<file path="config.mk">
export PLATFORM = ihp-sg13g2
export DESIGN_NAME = pipeline_hazard_ctrl
export DESIGN_NICKNAME = d
export VERILOG_FILES = /design/src/rtl/pipeline_hazard_ctrl.sv
export SDC_FILE = /design/constraint.sdc
export NUM_CORES = 1
export LEC_CHECK = 0
export CAP_MARGIN = 0
export CORE_AREA = 22 22 85 88
export DETAILED_ROUTE_END_ITERATION = 16
export DIE_AREA = 0 0 107 110
export DONT_BUFFER_PORTS = 1
export GPL_ROUTABILITY_DRIVEN = 1
export PLACE_DENSITY_LB_ADDON = 0.15
export RECOVER_POWER = 25
export SYNTH_ARGS = -nofsm -noshare
export SYNTH_HDL_FRONTEND = slang
export SYNTH_SLANG_ARGS = --single-unit
</file>
<file path="constraint.sdc">
create_clock -name i_clk -period 1.25 [get_ports i_clk]
set_clock_uncertainty 0.2 [all_clocks]
set_input_delay 0.1875 -clock i_clk [delete_from_list [all_inputs] [get_ports i_clk]]
set_output_delay 0.1875 -clock i_clk [all_outputs]
set_load 0.1 [all_outputs]
</file>
<file path="src/rtl/pipeline_hazard_ctrl.sv">
// Stall/flush controller for a 5-stage pipeline: RAW bubbles, branch flush, dmem freeze with timeout.
// Optional performance counters are enabled with HAZ_PERF_CNT_EN.
module pipeline_hazard_ctrl #(
  parameter int unsigned MEM_TIMEOUT = 16,
  parameter int unsigned CNT_W       = 8
) (
  input  logic       i_clk,
  input  logic       i_resetn,
  input  logic [4:0] i_id_rs1,
  input  logic [4:0] i_id_rs2,
  input  logic       i_id_use_rs1,
  input  logic       i_id_use_rs2,
  input  logic [4:0] i_ex_rd,
  input  logic       i_ex_reg_write,
  input  logic [4:0] i_mem_rd,
  input  logic       i_mem_reg_write,
  input  logic [4:0] i_wb_rd,
  input  logic       i_wb_reg_write,
  input  logic       i_mem_access,
  input  logic       i_pc_src,
  input  logic       i_dmem_ack,
  output logic       o_dmem_req,
  output logic       o_pc_stall,
  output logic       o_ifid_stall,
  output logic       o_idex_stall,
  output logic       o_exmem_stall,
  output logic       o_ifid_flush,
  output logic       o_idex_flush,
  output logic       o_exmem_flush,
  output logic       o_memwb_flush,
  output logic       o_pc_load,
  output logic       o_mem_err
`ifdef HAZ_PERF_CNT_EN
  ,
  output logic [31:0] o_stall_cnt,
  output logic [31:0] o_flush_cnt
`endif
);

  typedef enum logic [1:0] {
    ST_RUN      = 2'd0,
    ST_MEM_WAIT = 2'd1,
    ST_ERR      = 2'd2
  } state_e;

  localparam logic [CNT_W-1:0] CNT_LAST = CNT_W'(MEM_TIMEOUT - 1);

  state_e           state_q, state_d;
  logic [CNT_W-1:0] cnt_q, cnt_d;
  logic             haz_s, frz_s, active_s;

  // x0 is hardwired zero, so a write to it never creates a dependency.
  function automatic logic rd_hit(input logic [4:0] rs, input logic [4:0] rd, input logic we);
    return we && (rd == rs) && (rs != 5'd0);
  endfunction

  assign active_s = (state_q != ST_ERR);
  assign frz_s    = i_mem_access && !i_dmem_ack && active_s;
  assign haz_s    = (i_id_use_rs1 && (rd_hit(i_id_rs1, i_ex_rd, i_ex_reg_write) ||
                                      rd_hit(i_id_rs1, i_mem_rd, i_mem_reg_write) ||
                                      rd_hit(i_id_rs1, i_wb_rd, i_wb_reg_write))) ||
                    (i_id_use_rs2 && (rd_hit(i_id_rs2, i_ex_rd, i_ex_reg_write) ||
                                      rd_hit(i_id_rs2, i_mem_rd, i_mem_reg_write) ||
                                      rd_hit(i_id_rs2, i_wb_rd, i_wb_reg_write)));

  // Next state and wait counter; a dropped request in MEM_WAIT returns to RUN.
  always_comb begin
    state_d = state_q;
    cnt_d   = cnt_q;
    case (state_q)
      ST_RUN: begin
        if (frz_s) begin
          state_d = ST_MEM_WAIT;
          cnt_d   = CNT_W'(1);
        end else begin
          cnt_d   = '0;
        end
      end
      ST_MEM_WAIT: begin
        if (i_dmem_ack || !i_mem_access) begin
          state_d = ST_RUN;
          cnt_d   = '0;
        end else if (cnt_q == CNT_LAST) begin
          state_d = ST_ERR;
        end else begin
          cnt_d   = cnt_q + CNT_W'(1);
        end
      end
      ST_ERR: begin
        state_d = ST_ERR;
      end
      default: begin
        state_d = ST_RUN;
        cnt_d   = '0;
      end
    endcase
  end

  // State and counter registers with synchronous active-low reset.
  always_ff @(posedge i_clk) begin
    if (!i_resetn) begin
      state_q <= ST_RUN;
      cnt_q   <= '0;
    end else begin
      state_q <= state_d;
      cnt_q   <= cnt_d;
    end
  end

  // Same-cycle stall/flush decode, priority ERR > freeze > branch > hazard.
  always_comb begin
    o_dmem_req    = 1'b0;
    o_pc_stall    = 1'b0;
    o_ifid_stall  = 1'b0;
    o_idex_stall  = 1'b0;
    o_exmem_stall = 1'b0;
    o_ifid_flush  = 1'b0;
    o_idex_flush  = 1'b0;
    o_exmem_flush = 1'b0;
    o_memwb_flush = 1'b0;
    o_pc_load     = 1'b0;
    o_mem_err     = 1'b0;
    if (!i_resetn) begin
      o_ifid_flush  = 1'b1;
      o_idex_flush  = 1'b1;
      o_exmem_flush = 1'b1;
      o_memwb_flush = 1'b1;
    end else if (!active_s) begin
      o_pc_stall    = 1'b1;
      o_ifid_stall  = 1'b1;
      o_idex_stall  = 1'b1;
      o_exmem_stall = 1'b1;
      o_mem_err     = 1'b1;
    end else begin
      o_dmem_req = i_mem_access;
      if (frz_s) begin
        o_pc_stall    = 1'b1;
        o_ifid_stall  = 1'b1;
        o_idex_stall  = 1'b1;
        o_exmem_stall = 1'b1;
        o_memwb_flush = 1'b1;
      end else if (i_pc_src) begin
        o_pc_load     = 1'b1;
        o_ifid_flush  = 1'b1;
        o_idex_flush  = 1'b1;
        o_exmem_flush = 1'b1;
      end else if (haz_s) begin
        o_pc_stall    = 1'b1;
        o_ifid_stall  = 1'b1;
        o_idex_flush  = 1'b1;
      end else begin
        o_pc_stall    = 1'b0;
      end
    end
  end

`ifdef HAZ_PERF_CNT_EN
  logic [31:0] stall_cnt_q, flush_cnt_q;

  // Saturating event counters for stall and redirect cycles.
  always_ff @(posedge i_clk) begin
    if (!i_resetn) begin
      stall_cnt_q <= 32'd0;
      flush_cnt_q <= 32'd0;
    end else begin
      if (o_pc_stall && active_s && (stall_cnt_q != 32'hFFFF_FFFF)) begin
        stall_cnt_q <= stall_cnt_q + 32'd1;
      end else begin
        stall_cnt_q <= stall_cnt_q;
      end
      if (o_pc_load && (flush_cnt_q != 32'hFFFF_FFFF)) begin
        flush_cnt_q <= flush_cnt_q + 32'd1;
      end else begin
        flush_cnt_q <= flush_cnt_q;
      end
    end
  end

  assign o_stall_cnt = stall_cnt_q;
  assign o_flush_cnt = flush_cnt_q;
`endif

endmodule
</file>
Word level (Yosys, flattened, before mapping):

Cells that the tools add are included.

* register bits after elaboration: 10
* bits of input ports: 35
* output and inout port bits: 11
* logic and storage cells: 77

* add/subtract/negate cells: 1
* equality and inequality tests: 13
* mux-type cells: 31
* bitwise logic cells: 1
* reductions and logical operators: 29

Operators with widths (number)
* == test 5 bit: 6
* two-way mux 1 bit: 24
* one-hot mux 8 bit (3 select lines): 1
* logical AND 1 bit: 16
* two-way mux 8 bit: 2
* nonzero test 5 bit: 2
* adder 8 x 1 -> 8 bit (second input constant): 1
* == test 8 x 4 -> 1 bit (second input constant): 1
* logical OR 1 bit: 6
* two-way mux 2 bit: 3
* != test 3 bit (second input constant): 2
* one-hot mux 2 bit (3 select lines): 1
* != test 2 bit (second input constant): 2
* AND reduction 2 bit: 2
* == test 2 x 1 -> 1 bit (second input constant): 1
* == test 2 bit (second input constant): 1
* zero test 1 bit: 2
* zero test 2 bit: 1
* NOT 1 bit: 1

Logic depth before layout (Yosys ltp):

Gate-level depths: netlist of the first run.

* depth in word-level cells: 12
* mapped depth: 6
* gate-level depth less buffers: 5

Worst setup path before layout of the first run:

No wires, ideal clock.

* path kind: reg2out
* start: register state_q[1]
* end: output o_pc_stall
* arrival: 1.708 ns
* data required time: 0.863 ns
* slack: -0.846 ns
* cell stages (with the launch flop): 6
* path buffers: 1
* cells stage by stage: dfrbpq_1 nor2b_1 o21ai_1 inv_1 or3_1 buf_1

* cells in the longest elaborated chain, start to end: 5

Ends and longest elaborated chain
* from (decl): RTL line 48 `state_e state_q, state_d;`
* from (signal assigned): RTL line 105 `state_q <= state_d;`
* != test 2 bit *: RTL line 57 `assign active_s = (state_q != ST_ERR);`
* logical AND 1 bit: RTL line 58 `assign frz_s = i_mem_access && !i_dmem_ack && active_s;`
* two-way mux 1 bit
* two-way mux 1 bit * (2 in a row)
* to (decl): RTL line 23 `output logic o_pc_stall,`

Every way passes the cells marked *; elsewhere a longest branch is shown, timed or not.

Worst setup path in the final report of the first run:

* start: register state_q[1]
* end: output o_idex_flush

* cells in the longest elaborated chain, start to end: 5

Ends and longest elaborated chain
* != test 2 bit *: RTL line 57
* logical AND 1 bit: RTL line 58
* two-way mux 1 bit: RTL line 136 `if (frz_s) begin`
* two-way mux 1 bit *: RTL line 128 `end else if (!active_s) begin`
* two-way mux 1 bit *: RTL line 123 `if (!i_resetn) begin`
* to (decl): RTL line 28 `output logic o_idex_flush,`

Marks and branches as above.

==> results of run 1 <==
## worst min path at each step
stage                       endpoint  slack, ns
after floorplan             cnt_q[3]        0.1
after global placement    state_q[0]       0.08
after detailed placement  state_q[0]       0.08
after CTS                 state_q[1]       0.06
after global routing        cnt_q[7]       0.07
final                     state_q[1]       0.06
## routing by layer
layer	routed length [µm]	vias to the layer above	share of wire, %	track usage [%]
Metal1	-	498	-	-
Metal2	2390	406	58	13.9
Metal3	1640	16	40	6.75
Metal4	104	0	2.5	0.0408
Metal5	0	-	0	0
## layout by cell type (no fill, tap or decap), types with 2 or more instances in the layout
| cell type | n |
|---|---|
| xor2_1 | 26 |
| xnor2_1 | 11 |
| tiehi | 10 |
| nor2_1 | 9 |
| dfrbpq_1 | 8 |
| a21oi_1 | 7 |
| buf_2 | 7 |
| o21ai_1 | 6 |
| nor4_1 | 6 |
| buf_1 | 6 |
| buf_8 | 6 |
| and2_1 | 5 |
| nand2b_1 | 5 |
| a221oi_1 | 5 |
| buf_16 | 5 |
| nand3_1 | 4 |
| nand2_1 | 4 |
| inv_1 | 3 |
| a22oi_1 | 2 |
| or4_1 | 2 |
| or3_2 | 2 |
| or2_1 | 2 |
| and3_2 | 2 |
| dfrbpq_2 | 2 |
## final cells by class
class / count / area [µm²] / area share [%]
Multi-Input combinational cell: 107 / 1260 / 53.5
Sequential cell: 10 / 494 / 21.0
Timing Repair Buffer: 21 / 457 / 19.5
Tie cell: 10 / 72.6 / 3.09
Clock buffer: 4 / 34.5 / 1.47
Inverter: 5 / 34.5 / 1.47
## cells by family (layout without fill, tap and decap cells)
| family | after synthesis | in the layout | synth area share (%) |
|---|---|---|---|
| flip-flops | 10 | 10 | 26.8 |
| AND/OR/NAND/NOR | 50 | 50 | 27.4 |
| buffers and inverters | 11 | 30 | 4.46 |
| XOR/XNOR | 37 | 37 | 29.4 |
| other | 1 | 10 | 0.397 |
| AO/OA/AOI/OAI | 20 | 20 | 11.6 |
## registers in the layout (all words and copies together), names as in the netlist
signal   count
cnt_q        8
state_q      2
## power by group through the flow
stage / logic [mW] / registers, mW / clock network, mW
3_3_place_gp: 0.203 / 0.442 / 0
5_1_grt: 0.245 / 0.433 / 0.140
4_1_cts: 0.224 / 0.434 / 0.130
2_1_floorplan: 0.166 / 0.443 / 0
6_report: 0.233 / 0.434 / 0.127
3_5_place_dp: 0.205 / 0.442 / 0
## repair_timing
item,CTS,global route
endpoints found under the hold margin,2,0
gates resized for setup,8,6
endpoints found under the setup margin,9,16
pin swaps,2,3
setup buffers,3,1
hold buffers,1,0
## through the flow
step           total power [mW]  util (%)
2_1_floorplan             0.609         -
3_3_place_gp              0.644      53.9
3_5_place_dp              0.647      53.9
4_1_cts                   0.788      57.3
5_1_grt                   0.818      58.1
6_report                  0.793      58.1
## tightest hold or removal path, delay by kind of cell
kind | cells | cell delay (ns)
buffers and inverters | 1 | 0.12
AO/OA/AOI/OAI | 2 | 0.08
==> run_results.csv, run 1 <==
group,metric,value,unit
synthesis,netlist_area,1830,µm²
global_route,grt_pass1_vias,945,
floorplan,die_w,107,µm
floorplan,io_pins,46,
pwr,p_int,0.603,mW
pwr,combinationalPowerShare,29.3,%
place,place_area,2180,µm²
min_path,hp-start,"i_resetn",
routing,wirelength,4130,µm
clock_network,cts_buffers,3,
synthesis,ys_ff_latch,10,
setup_path,timing.critical_path.cells,"nor2b_2 -> o21ai_1 -> buf_2 -> and2_2 -> or3_2 -> buf_16",
place,numPortBuffers,0,
pwr,pwr-share-clk,16.0,%
timing,maxSlewViolCount,0,
global_route,overflow,0,
synthesis,yosys.cell_count.top_type,"xor2_1",
floorplan,tap_cells,0,
timing,hold_ws,0.0571,ns
layout,drive_gt1_share,19.7,%
routing,drt_pre_antenna_iters,4,
clock_network,cts_tree,"done",
place,place_inst,150,
global_route,grt_pass1_wl,6340,µm
setup_path,crit_path_start,"state_q[1]",
floorplan,die_area,11800,µm²
clock_network,clockBufferDepth,2,
routing,wl_per_cell,26.3,µm
timing,hold_violations,0,
global_route,antenna_found_initial,0,
setup_path,critPathKind,"flip-flop to output port",
min_path,holdPathStages,3,
pwr,p_leak,121,nW
synthesis,yosysTopAreaCellShare,26.8,%
clock_network,path_clk_slew,0.06,ns
floorplan,die-height,110,µm
layout,diodes,0,
run_status,violations,"setup timing",
clock_network,ctsRootBufferMaster,"buf_2",
synthesis,synthTopCellsByArea,"dfrbpq_1 27%, xor2_1 21%, xnor2_1 8.7%",
timing,max_slew_margin,91.6,%
routing,antenna_left,0,
floorplan,core,4040,µm²
timing,max_freq,698,MHz
pwr,switching_power,0.190,mW
setup_path,reg2reg_depth,6,
pwr,p_seq_share,54.7,%
clock_network,cts-htree-levels,1,
place,gp_congestion,0.501,
routing,drc,0,
setup_path,cp.required,0.86,ns
floorplan,initial_core_util,45.3,%
layout,design_area,2350,µm²
clock_network,cts_sinks,10,
global_route,track_usage,4.97,%
pwr,peakVddDrop,2370,µV
setup_path,r2r-end,"cnt_q[4]",
setup_path,crit_arrival,1.05,ns
synthesis,synth_top_cell_by_area,"dfrbpq_1",
synthesis,avgSynthCellArea,14.2,µm²
timing,min_period,1.43,ns
setup_path,critical_path.endpoint,"o_idex_flush",
floorplan,rows,17,
timing,worst_slew_pin_slew,0.212,ns
synthesis,syn_inst,129,
layout,area_growth_syn_to_layout,28.4,%
run,cap_violations,0,
setup_path,crit_cells,6,
timing,drv_fanout,0,
min_path,hp-class,"primary input to flip-flop",
layout,num-fill-cells,233,
timing,rsz0062_at_grt,"true",
setup_path,critPathMaxStageDelay,0.21,ns
setup_path,ff2ff_setup_slack,0.02,ns
timing,setup_viol,7,
synthesis,synthTopCellsByCount,"26 x xor2_1, 11 x xnor2_1, 10 x dfrbpq_1",
timing,finalSetupTns,-0.873,ns
routing,via_per_inst,5.86,
synthesis,yosys.cell_types.count,30,
setup_path,crit_fanout,4,
setup_path,worst_setup_path_end_kind,"output port",
place,dp_slack,-0.116,ns
setup_path,cp.buffers_inverters,2,
synthesis,synthFlopType,"dfrbpq_1",
setup_path,crit_path_start_kind,"flip-flop",
synthesis,synth_warnings,1,
global_route,grt_max_degree,9,
run_status,status,"finished, violations left",
pwr,p_sw_share,24.0,%
routing,vias,920,
setup_path,slowest_stage,"or3_2",
place,hpwl,3580,µm
layout,fin_nets,193,
timing,finalWorstSetupSlack,-0.183,ns
routing,initialDrtViolationCount,75,
pwr,pwr_density_cell,338,nW/µm²
setup_path,critPathTopFamily,"simple AND/OR/NAND/NOR gates",
setup_path,worstReg2RegStart,"state_q[1]",
clock_network,clkLatencyLatePin,0.16,ns
timing,period_share,115,%
layout,instances_no_fill,157,
synthesis,ys_seq_area_share,26.8,%
Power figures use the tool's default switching activity.
==> run 2: changes to the inputs <==
--- a/config.mk
+++ b/config.mk
@@ -5,12 +5,14 @@
 export SDC_FILE = /design/constraint.sdc
 export NUM_CORES = 1
 export LEC_CHECK = 0
-export CAP_MARGIN = 0
+export ABC_CLOCK_PERIOD_IN_PS = 1250
+export CAP_MARGIN = 20
 export CORE_AREA = 22 22 85 88
 export DETAILED_ROUTE_END_ITERATION = 16
 export DIE_AREA = 0 0 107 110
 export DONT_BUFFER_PORTS = 1
 export GPL_ROUTABILITY_DRIVEN = 1
+export MAX_ROUTING_LAYER = Metal4
 export PLACE_DENSITY_LB_ADDON = 0.15
 export RECOVER_POWER = 25
 export SYNTH_ARGS = -nofsm -noshare
==> run 2 against run 1 <==
The flow still finishes with violations (setup timing). Setup slack better by 0.0034 ns. Die area did not move. Via count fell by 0.87%. Clock power is essentially flat. Final area unchanged.
==> run_results.csv, run 2 (synthesis results as in run 1) <==
group,metric,value,unit
clock_network,path_clk_slew,0.06,ns
layout,fin_nets,193,
place,hpwl,3580,µm
timing,setup_viol,7,
layout,top_register,"cnt_q",
timing,max_freq,700,MHz
place,gp_congestion,0.618,
run_status,status,"finished, violations left",
place,dp_slack,-0.116,ns
global_route,grt_pass1_vias,953,
routing,wirelength,4130,µm
pwr,p_int,0.603,mW
setup_path,worst_setup_path_end_kind,"output port",
floorplan,rows,17,
timing,maxSlewViolCount,0,
clock_network,cts_sinks,10,
layout,num-fill-cells,233,
routing,drt_pre_antenna_iters,4,
setup_path,crit_path_start_kind,"flip-flop",
floorplan,die_area,11800,µm²
timing,hold_ws,0.0583,ns
setup_path,cp.buffers_inverters,2,
clock_network,clkLatencyLatePin,0.16,ns
pwr,pwr_density_cell,337,nW/µm²
routing,antenna_left,0,
layout,final_util,58.1,%
global_route,grt_pass1_wl,6360,µm
setup_path,crit_arrival,1.04,ns
setup_path,critPathKind,"flip-flop to output port",
clock_network,cts-htree-levels,1,
pwr,p_seq_share,54.8,%
clock_network,cts_tree,"done",
routing,wl_per_cell,26.3,µm
place,numPortBuffers,0,
timing,rsz0062_at_grt,"true",
floorplan,die-height,110,µm
layout,final_cell_mix,"26 x xor2_1, 11 x xnor2_1, 10 x tiehi",
routing,via_per_inst,5.81,
timing,drv_fanout,0,
timing,max_slew_margin,91.5,%
setup_path,r2r-end,"cnt_q[4]",
global_route,overflow,0,
layout,top_regs,"cnt_q x8, state_q x2",
timing,period_share,114,%
layout,diodes,0,
setup_path,cp.required,0.86,ns
clock_network,clockBufferDepth,2,
routing,vias,912,
pwr,peakVddDrop,2350,µV
setup_path,critPathTopFamily,"simple AND/OR/NAND/NOR gates",
setup_path,crit_cells,6,
layout,area_growth_syn_to_layout,28.4,%
routing,initialDrtViolationCount,70,
layout,mostFrequentLayoutCell,"xor2_1",
floorplan,io_pins,46,
routing,drc,0,
timing,finalWorstSetupSlack,-0.179,ns
timing,hold_violations,0,
timing,min_period,1.43,ns
pwr,power,0.792,mW
setup_path,crit_fanout,4,
setup_path,critical_path.endpoint,"o_idex_flush",
floorplan,initial_core_util,45.3,%
pwr,p_leak,121,nW
run,cap_violations,0,
clock_network,ctsRootBufferMaster,"buf_2",
pwr,p_sw_share,23.9,%
floorplan,tap_cells,0,
pwr,pwr-share-clk,15.8,%
global_route,antenna_found_initial,0,
global_route,grt_max_degree,9,
run_status,violations,"setup timing",
clock_network,cts_buffers,3,
layout,drive_gt1_share,19.7,%
setup_path,slowest_stage,"or3_2",
floorplan,die_w,107,µm
global_route,track_usage,6.88,%
layout,regArea,494,µm²
layout,largest_reg_flops,8,
setup_path,ff2ff_setup_slack,0.02,ns
setup_path,worstReg2RegStart,"state_q[1]",
pwr,combinationalPowerShare,29.4,%
setup_path,reg2reg_depth,6,
pwr,switching_power,0.189,mW
timing,worst_slew_pin_slew,0.214,ns
floorplan,core,4040,µm²
setup_path,critPathMaxStageDelay,0.21,ns
layout,multiInputGateArea,1260,µm²
setup_path,crit_path_start,"state_q[1]",
setup_path,timing.critical_path.cells,"nor2b_2 -> o21ai_1 -> buf_2 -> and2_2 -> or3_2 -> buf_16",
min_path,hp-class,"primary input to flip-flop",
## run 2: cell counts in the layout (fill, tap and decap cells not counted)
No cell type changed its count.
## run 2: timing repair
item / in CTS / in global routing
pin swaps: 2 / 3
endpoints found under the setup margin: 9 / 16
hold endpoints to repair: 2 / 0
setup buffers: 3 / 1
hold buffers: 1 / 0
resized for setup: 8 / 6
## run 2: how the worst min path moves through the flow
stage | startpoint | to | slack (ns) | cells past startpoint
finish | i_resetn | state_q[1] | 0.06 | 3
CTS | i_resetn | state_q[1] | 0.06 | 3
global route | i_resetn | cnt_q[7] | 0.07 | 3
floorplan | cnt_q[3] | cnt_q[3] | 0.1 | 2
detailed placement | i_resetn | state_q[0] | 0.08 | 2
global placement | i_resetn | state_q[0] | 0.08 | 2
## run 2: metrics by stage
step / std cells / setup TNS (ns) / cell area [µm²]
2_1_floorplan: 138 / -1.15 / 1990
3_3_place_gp: 150 / -0.243 / 2180
3_5_place_dp: 150 / -0.331 / 2180
4_1_cts: 158 / -1.07 / 2320
5_1_grt: 157 / -1.72 / 2350
6_report: 157 / -0.850 / 2350
## run 2: final cells by class
cell class	count	share of cell area [%]
Inverter	5	1.47
Tie cell	10	3.09
Timing Repair Buffer	21	19.5
Sequential cell	10	21.0
Clock buffer	4	1.47
Multi-Input combinational cell	107	53.5
## run 2: metal layers
metal | wire length, µm | up-vias | GRT usage [%]
Metal1 | - | 498 | -
Metal2 | 2430 | 403 | 13.9
Metal3 | 1640 | 11 | 6.75
Metal4 | 60 | 0 | 0.0408
Metal5 | 0 | - | -
## run 2: worst min-delay path, cell delays in order
cell and delay (ns):
o21ai_1 0.03, buf_2 0.12, a21oi_1 0.05
## run 2: power groups by stage
stage / clock, mW / combinational [mW] / sequential, mW
finish: 0.125 / 0.233 / 0.434
global route: 0.140 / 0.245 / 0.433
CTS: 0.130 / 0.224 / 0.434
detailed placement: 0 / 0.205 / 0.442
global placement: 0 / 0.203 / 0.442
floorplan: 0 / 0.166 / 0.443
==> run 3: changes to the inputs <==
--- a/config.mk
+++ b/config.mk
@@ -5,12 +5,12 @@
 export SDC_FILE = /design/constraint.sdc
 export NUM_CORES = 1
 export LEC_CHECK = 0
-export ABC_CLOCK_PERIOD_IN_PS = 1250
+export ABC_CLOCK_PERIOD_IN_PS = 1300
+export BUFFER_PORTS_ARGS = -buffer_cell sg13g2_buf_1
 export CAP_MARGIN = 20
-export CORE_AREA = 22 22 85 88
+export CORE_MARGIN = 22
+export CORE_UTILIZATION = 46
 export DETAILED_ROUTE_END_ITERATION = 16
-export DIE_AREA = 0 0 107 110
-export DONT_BUFFER_PORTS = 1
 export GPL_ROUTABILITY_DRIVEN = 1
 export MAX_ROUTING_LAYER = Metal4
 export PLACE_DENSITY_LB_ADDON = 0.15
==> constraint.sdc (replaced) <==
create_clock -name i_clk -period 1.3 [get_ports i_clk]
set_clock_uncertainty 0.2 [all_clocks]
set_input_delay 0.195 -clock i_clk [delete_from_list [all_inputs] [get_ports i_clk]]
set_output_delay 0.195 -clock i_clk [all_outputs]
set_load 0.1 [all_outputs]
==> run 3 against run 2 <==
The flow still finishes with violations (setup timing). Die area shrank 2.6%. Sequential power shrank 4%. Clock-buffer cell count shrank 1. Clock power shrank 13%. Total power grew 6.5%. Cell count grew 32%. Routed wire length grew 17%. Critical path depth grew 3. Combinational power grew 36%. Largest power group unchanged.
==> run_results.csv, run 3 (synthesis results as in run 1) <==
group,metric,value,unit
run_status,status,"finished, violations left",
run_status,violations,"setup timing",
clock_network,clkLatencyLatePin,0.16,ns
timing,worst_slew_pin_slew,0.229,ns
min_path,hp-class,"flip-flop to flip-flop",
clock_network,cts_sinks,10,
clock_network,ctsRootBufferMaster,"buf_2",
layout,area_growth_syn_to_layout,61.0,%
clock_network,cts-htree-levels,1,
pwr,switching_power,0.224,mW
routing,antenna_left,0,
setup_path,cp.required,0.90,ns
timing,max_freq,662,MHz
routing,initialDrtViolationCount,33,
timing,setup_viol,6,
floorplan,core,3800,µm²
timing,period_share,116,%
floorplan,die_area,11500,µm²
global_route,grt_pass1_wl,7450,µm
setup_path,critPathKind,"primary input to output port",
global_route,grt_pass1_vias,1189,
clock_network,path_clk_slew,0.05,ns
layout,top_register,"cnt_q",
routing,vias,1126,
global_route,overflow,0,
timing,min_period,1.51,ns
place,numPortBuffers,45,
timing,rsz0062_at_grt,"true",
global_route,grt_max_degree,9,
layout,final_util,77.4,%
pwr,p_seq_share,49.6,%
pwr,pwr_density_cell,286,nW/µm²
floorplan,io_pins,46,
setup_path,crit_path_start_kind,"primary input",
routing,wirelength,4850,µm
place,place_inst,198,
clock_network,cts_buffers,3,
timing,max_slew_margin,90.9,%
layout,largest_reg_flops,8,
place,hpwl,3900,µm
layout,top_regs,"cnt_q x8, state_q x2",
layout,final_cell_mix,"46 x buf_1, 26 x xor2_1, 12 x buf_8",
timing,hold_violations,0,
floorplan,die_w,107,µm
pwr,p_sw_share,26.6,%
layout,fin_nets,244,
setup_path,worst_setup_path_end_kind,"output port",
pwr,pwr-share-clk,12.9,%
pwr,combinationalPowerShare,37.5,%
run,cap_violations,0,
global_route,track_usage,8.31,%
layout,instances_no_fill,207,
clock_network,cts_tree,"done",
clock_network,holdBufCountCts,0,
pwr,p_int,0.619,mW
layout,diodes,0,
pwr,peakVddDrop,1900,µV
routing,drt_pre_antenna_iters,4,
clock_network,clockBufferDepth,2,
setup_path,crit_arrival,1.12,ns
routing,wl_per_cell,23.4,µm
floorplan,initial_core_util,48.1,%
global_route,antenna_found_initial,0,
routing,drc,0,
timing,drv_fanout,0,
pwr,p_leak,83.2,nW
timing,maxSlewViolCount,0,
place,gp_congestion,0.664,
routing,via_per_inst,5.44,
timing,finalWorstSetupSlack,-0.211,ns
floorplan,tap_cells,0,
layout,drive_gt1_share,22.7,%
layout,mostFrequentLayoutCell,"buf_1",
floorplan,rows,16,
setup_path,crit_fanout,4,
floorplan,die-height,107,µm
==> run 3: cell types whose count changed in the layout (fill, tap and decap cells not counted), moves of 2 or more <==
| cell | change |
|---|---|
| nor4_2 | +3 |
| buf_1 | +40 |
| nor4_1 | -3 |
| buf_8 | +6 |
| buf_4 | +3 |
| buf_16 | +2 |
==> run 3: power by group through the flow <==
| stage | sequential, mW | combinational [mW] | clock (mW) |
|---|---|---|---|
| floorplan | 0.425 | 0.160 | 0 |
| global placement | 0.424 | 0.250 | 0 |
| detailed placement | 0.424 | 0.253 | 0 |
| CTS | 0.417 | 0.295 | 0.110 |
| global route | 0.417 | 0.334 | 0.124 |
| finish | 0.418 | 0.316 | 0.109 |
==> run 3: per-stage QoR <==
stage | hold WS, ns | total power [mW] | TNS [ns] | cell area (µm²) | setup WS, ns
after CTS | 0.137 | 0.822 | -0.703 | 2810 | -0.193
after detailed placement | 0.124 | 0.678 | -0.748 | 2530 | -0.210
after global placement | 0.113 | 0.674 | -0.659 | 2530 | -0.193
after global routing | 0.163 | 0.875 | -1.43 | 2940 | -0.275
final | 0.136 | 0.843 | -0.765 | 2940 | -0.211
after floorplan | 0.0971 | 0.585 | -0.943 | 1980 | -0.260
==> run 3: final cells by class <==
cell class,instances,area [µm²]
inverters,5,34.5
clock buffers,3,27.2
repair buffers,72,1010
fillers,161,858
flip-flops and latches,10,494
multi-input cells,107,1300
tie cells,10,72.6
==> run 3: what timing repair did <==
| action | in CTS | in global routing |
|---|---|---|
| setup buffers | 4 | 4 |
| pin swaps | 12 | 19 |
| endpoints found under the setup margin | 8 | 8 |
| resized for setup | 25 | 18 |
==> run 3: final timing paths <==
path,end,slack [ns],cells after the start,from
worst min-delay path,cnt_q[3],0.14,2,cnt_q[3]
worst max register to register,cnt_q[2],-0.01,5,cnt_q[4]
worst max-delay path,o_idex_flush,-0.21,9,i_id_rs2[3]
worst min register to register,cnt_q[3],0.14,2,cnt_q[3]
==> run 3: per-layer routing <==
metal / share of wire (%) / vias up / track usage, % / wire, µm
Metal1: - / 598 / - / -
Metal4: 1.6 / 0 / 0 / 80
Metal3: 38 / 16 / 8.45 / 1860
Metal2: 60 / 512 / 16.4 / 2910
Metal5: 0 / - / - / 0
==> run 3: critical path: stages <==
cell	delay, ns
buf_16	0.06
buf_1	0.06
xor2_1	0.10
nor4_2	0.15
nand3_1	0.15
buf_1	0.10
a21oi_1	0.07
or3_2	0.12
buf_8	0.11
